`config.mk`:
```
export PLATFORM = asap7
export DESIGN_NAME = image_buffer
export DESIGN_NICKNAME = d
export VERILOG_FILES = /design/src/rtl/image_buffer.sv
export SDC_FILE = /design/constraint.sdc
export NUM_CORES = 2
export LEC_CHECK = 0
export BUFFER_PORTS_ARGS = -buffer_cell BUFx3_ASAP7_75t_R
export CAP_MARGIN = 5
export CORE_AREA = 1 1 39.3 39.5
export CORNER = TC
export CTS_BUF_LIST = BUFx8_ASAP7_75t_R
export CTS_CLUSTER_DIAMETER = 25
export CTS_CLUSTER_SIZE = 16
export DETAILED_ROUTE_END_ITERATION = 10
export DIE_AREA = 0 0 40.3 40.5
export PLACE_DENSITY = 0.78
export SYNTH_ARGS = -nofsm -noshare
export SYNTH_HDL_FRONTEND = slang
export SYNTH_SLANG_ARGS = --single-unit
```
`constraint.sdc`:
```
# times in ps, capacitances in fF
create_clock -name clk -period 3460 [get_ports clk]
set_clock_uncertainty 20 [all_clocks]
set_input_delay 692 -clock clk [delete_from_list [all_inputs] [get_ports clk]]
set_output_delay 692 -clock clk [all_outputs]
set_load 2 [all_outputs]
```
`src/rtl/image_buffer.sv`:
```
// Byte-stream image assembler: collects NUM_BYTES bytes into a parallel image word
// and holds it until buffer_clear. Optional sticky overflow flag: IMAGE_BUFFER_OVERFLOW_FLAG_EN.
module image_buffer #(
  parameter int IMG_BITS = 904,
  parameter int BYTE_W   = 8,
  localparam int NUM_BYTES = IMG_BITS / BYTE_W,
  localparam int CNT_W     = $clog2(NUM_BYTES + 1)
) (
  input  logic                clk,
  input  logic                rst,
  input  logic [BYTE_W-1:0]   data_in,
  input  logic                data_valid,
  output logic                data_ready,
  input  logic                buffer_clear,
  output logic [IMG_BITS-1:0] img_out,
  output logic                img_buffer_full,
`ifdef IMAGE_BUFFER_OVERFLOW_FLAG_EN
  output logic                overflow,
`endif
  output logic [CNT_W-1:0]    byte_count
);

  typedef enum logic [1:0] {
    EMPTY   = 2'd0,
    FILLING = 2'd1,
    FULL    = 2'd2
  } state_t;

  state_t state;
  logic   accept;

  // Handshake: a byte transfers on a rising edge where data_valid && data_ready.
  // data_ready drops while FULL and in any cycle where buffer_clear is asserted,
  // so a clear always wins over a simultaneous byte.
  assign data_ready = (state != FULL) && !buffer_clear;
  assign accept     = data_valid && data_ready;

  always_ff @(posedge clk or posedge rst) begin
    if (rst) begin
      state           <= EMPTY;
      img_out         <= '0;
      img_buffer_full <= 1'b0;
      byte_count      <= '0;
`ifdef IMAGE_BUFFER_OVERFLOW_FLAG_EN
      overflow        <= 1'b0;
`endif
    end else if (buffer_clear) begin
      state           <= EMPTY;
      img_out         <= '0;
      img_buffer_full <= 1'b0;
      byte_count      <= '0;
`ifdef IMAGE_BUFFER_OVERFLOW_FLAG_EN
      overflow        <= 1'b0;
`endif
    end else begin
      case (state)
        EMPTY, FILLING: begin
          if (accept) begin
            // Direct placement by index: unwritten bytes keep their cleared value.
            for (int k = 0; k < NUM_BYTES; k++) begin
              if (byte_count == CNT_W'(k))
                img_out[IMG_BITS-1-BYTE_W*k -: BYTE_W] <= data_in;
            end
            byte_count <= byte_count + CNT_W'(1);
            if (byte_count == CNT_W'(NUM_BYTES - 1)) begin
              state           <= FULL;
              img_buffer_full <= 1'b1;
            end else begin
              state <= FILLING;
            end
          end
        end
        FULL: begin
`ifdef IMAGE_BUFFER_OVERFLOW_FLAG_EN
          if (data_valid)
            overflow <= 1'b1;
`endif
        end
        default: begin
          state           <= EMPTY;
          img_out         <= '0;
          img_buffer_full <= 1'b0;
          byte_count      <= '0;
        end
      endcase
    end
  end

`ifdef IMAGE_BUFFER_OVERFLOW_FLAG_EN
`ifndef SYNTHESIS
  always @(posedge clk) begin
    if (!rst && state == FULL && data_valid && !buffer_clear)
      $display("[IMAGE_BUFFER] @%0t overflow byte=%h", $time, data_in);
  end
`endif
`endif

endmodule

```
==> qor.yml <==
timing:
  period_share_pct: 42.19
  setup_violations: 0
  worst_pin_slew_ps: 424.1
  relSlewSlack_pct: -32.53
  timing.fmax_mhz: 685.1
  layout_min_cycle_time_ps: 1460
  timing_hold_violations_final: 0
  timing.hold.ws_ps: 36.25
  maxSlewViolCount: 253
  rsz0062_at_grt: "false"
  worst_slack_ps: 2000
  tns_ps: 0
worst_setup_path:
  start_kind: "input port"
  cp.arrival_ps: 748
  crit_type: "input port to primary output"
  crit_required_ps: 2748
  cp_max_fo: 4
  endpoint_kind: "primary output"
floorplan:
  initial_core_util_pct: 46.59
  io_pins: 925
  core_area_mm2: 0.001466
  rows: 142
  dieArea_mm2: 0.001632
  die_y_um: 40.50
  die_w_um: 40.30
yosys:
  synth_cell_types: 36
  avgSynthCellArea_um2: 0.1355
  yosys_warnings: 1
  synth_sequential_area_ratio_pct: 50.74
  synth_area_um2: 682.9
  ys_ff_latch: 914
  netlist_instances: 5040
route:
  wl_m3_um: 10890
  num_vias: 58400
  viasPerCell: 8.549
  drc: 0
  routed_wl_um: 23200
  wl_per_cell_um: 3.396
  dr.pass1.iters: 5
  ant_nets: 0
  m2Wirelength_um: 6602
  drt_iter0_drc: 2123
  wl_m4_um: 4763
finish:
  final_common_cell: "BUFx3"
  syn_to_final_growth_pct: 16.47
  finalNonFillerCells: 6831
  ff_latch_area_um2: 346.5
  antenna_cells: 0
  n_fill_cell: 7359
  multi_input_area_um2: 254.0
  fin_util_pct: 54.26
  layout.nets: 6481
  final_cell_mix: "BUFx3, DFFASRHQNx1, TIEHIx1"
  drive_gt1_share_pct: 21.92
  finalInstanceArea_um2: 795.3
place:
  dp.cells: 6750
  dp_hpwl_um: 14950
  place_area_um2: 779.1
  numPortBuffers: 924
  place_congestion: 0.5863
  place_ws_ps: 2000
grt:
  overflow: 0
  grt_pass1_wl_um: 32490
  grt_pass1_vias: 49210
  grt_max_degree: 187
  grt_usage_pct: 16.27
clock_tree:
  cts_resized: 0
  clock_sinks: 914
  cts_tree: "done"
  cts_buffer_depth: 3
  clk_pin_slew_ps: 21
  cts_made_buffers: 67
  ctsHoldBuffers: 0
  h-tree-depth: 3
  worstSkewPairLatency_ps: 102
  cts_root_buf: "BUFx8"
  postCtsSetupRepairBufs: 0
run_status:
  violations: "max-slew violations"
  status: "finished, violations left"
run:
  max_cap_viol_count: 0
pwr:
  ir_drop_mv: 0.3911
  total_power_mw: 0.3848
  p_leak_nw: 690.9
  p_per_area_mw_per_mm2: 483.9
hold_path:
  hold_path_class: "flip-flop to flip-flop"
kinds of logic (layout without fill, tap and decap cells):
group           Yosys count  count (layout)  synth area share [%]
simple gates           1557            1557                 21.51
compound gates         1107            1107                 15.69
other cells               1             914              0.006405
buf+inv                1461            1983                 12.06
flops                   914             914                 50.74
routing by layer:
metal  part of all wire (%)  GRT usage [%]  vias to the layer above
M3                       47          31.51                     7239
M1                        -              -                    19040
M6                    0.073        0.05706                        4
M4                       21          8.941                      814
M5                      3.9          4.188                       16
M7                    0.039        0.06050                        -
M2                       28          35.93                    31280
area by class of cell:
class	count	share of cell area [%]
repair buffers	993	11.41
clock inverters	8	0.2310
inverters	915	5.051
tie cells	914	5.027
flip-flops and latches	914	43.57
clock buffers	67	1.474
well taps	356	1.305
multi-input cells	2664	31.94
path summary, 6_finish.rpt:
kind / depth (start not counted) / endpoint / from / slack (ps)
min: 1 / img_out[737]$_DFFE_PP0P_ / img_out[737]$_DFFE_PP0P_ / 36
max reg2reg: 6 / img_out[816]$_DFFE_PP0P_ / state[1]$_DFFE_PP0P_ / 2697
min in group asynchronous: 2 / img_out[714]$_DFFE_PP0P_ / rst / 578
max in group asynchronous: 5 / img_out[286]$_DFFE_PP0P_ / rst / 2383
max: 3 / data_ready / buffer_clear / 2000
min reg2reg: 1 / img_out[737]$_DFFE_PP0P_ / img_out[737]$_DFFE_PP0P_ / 36
synth_stat cells, drive strengths merged:
cell       instances  area share [%]
AND3             770             9.9
OR3               94             1.3
NAND3              1           0.023
AO22               3           0.058
NOR2              27            0.44
AO21             853              11
AND2              29            0.37
NAND2             30            0.41
OR2               11            0.14
INV              915             5.9
AO32              22            0.38
OAI21             16            0.27
OR4               17            0.26
OR5               14            0.24
OA31               1           0.032
AOI211            16            0.41
OA211            172             2.9
AND5               2           0.060
DFFASRHQN        914              51
OAI22             24            0.51
AND4             562             8.4
TIEHI              1          0.0064
BUF              546             6.2
report_power, final:
| group | internal (mW) | switching (mW) | leakage, nW |
|---|---|---|---|
| clock | 0.0683 | 0.104 | 17.3 |
| combinational | 0.00512 | 0.0374 | 546 |
| sequential | 0.168 | 0.000767 | 128 |
| total | 0.242 | 0.142 | 691 |
sequential cells by signal, summed over array words and instances, names as in the netlist:
name,count
img_out,904
byte_count,7
state,2
img_buffer_full,1
worst max-delay path, cell delays in order:
cell and delay, ps:
BUFx3 19, NOR2x1 14, BUFx3 22
Power figures use the tool's default switching activity.
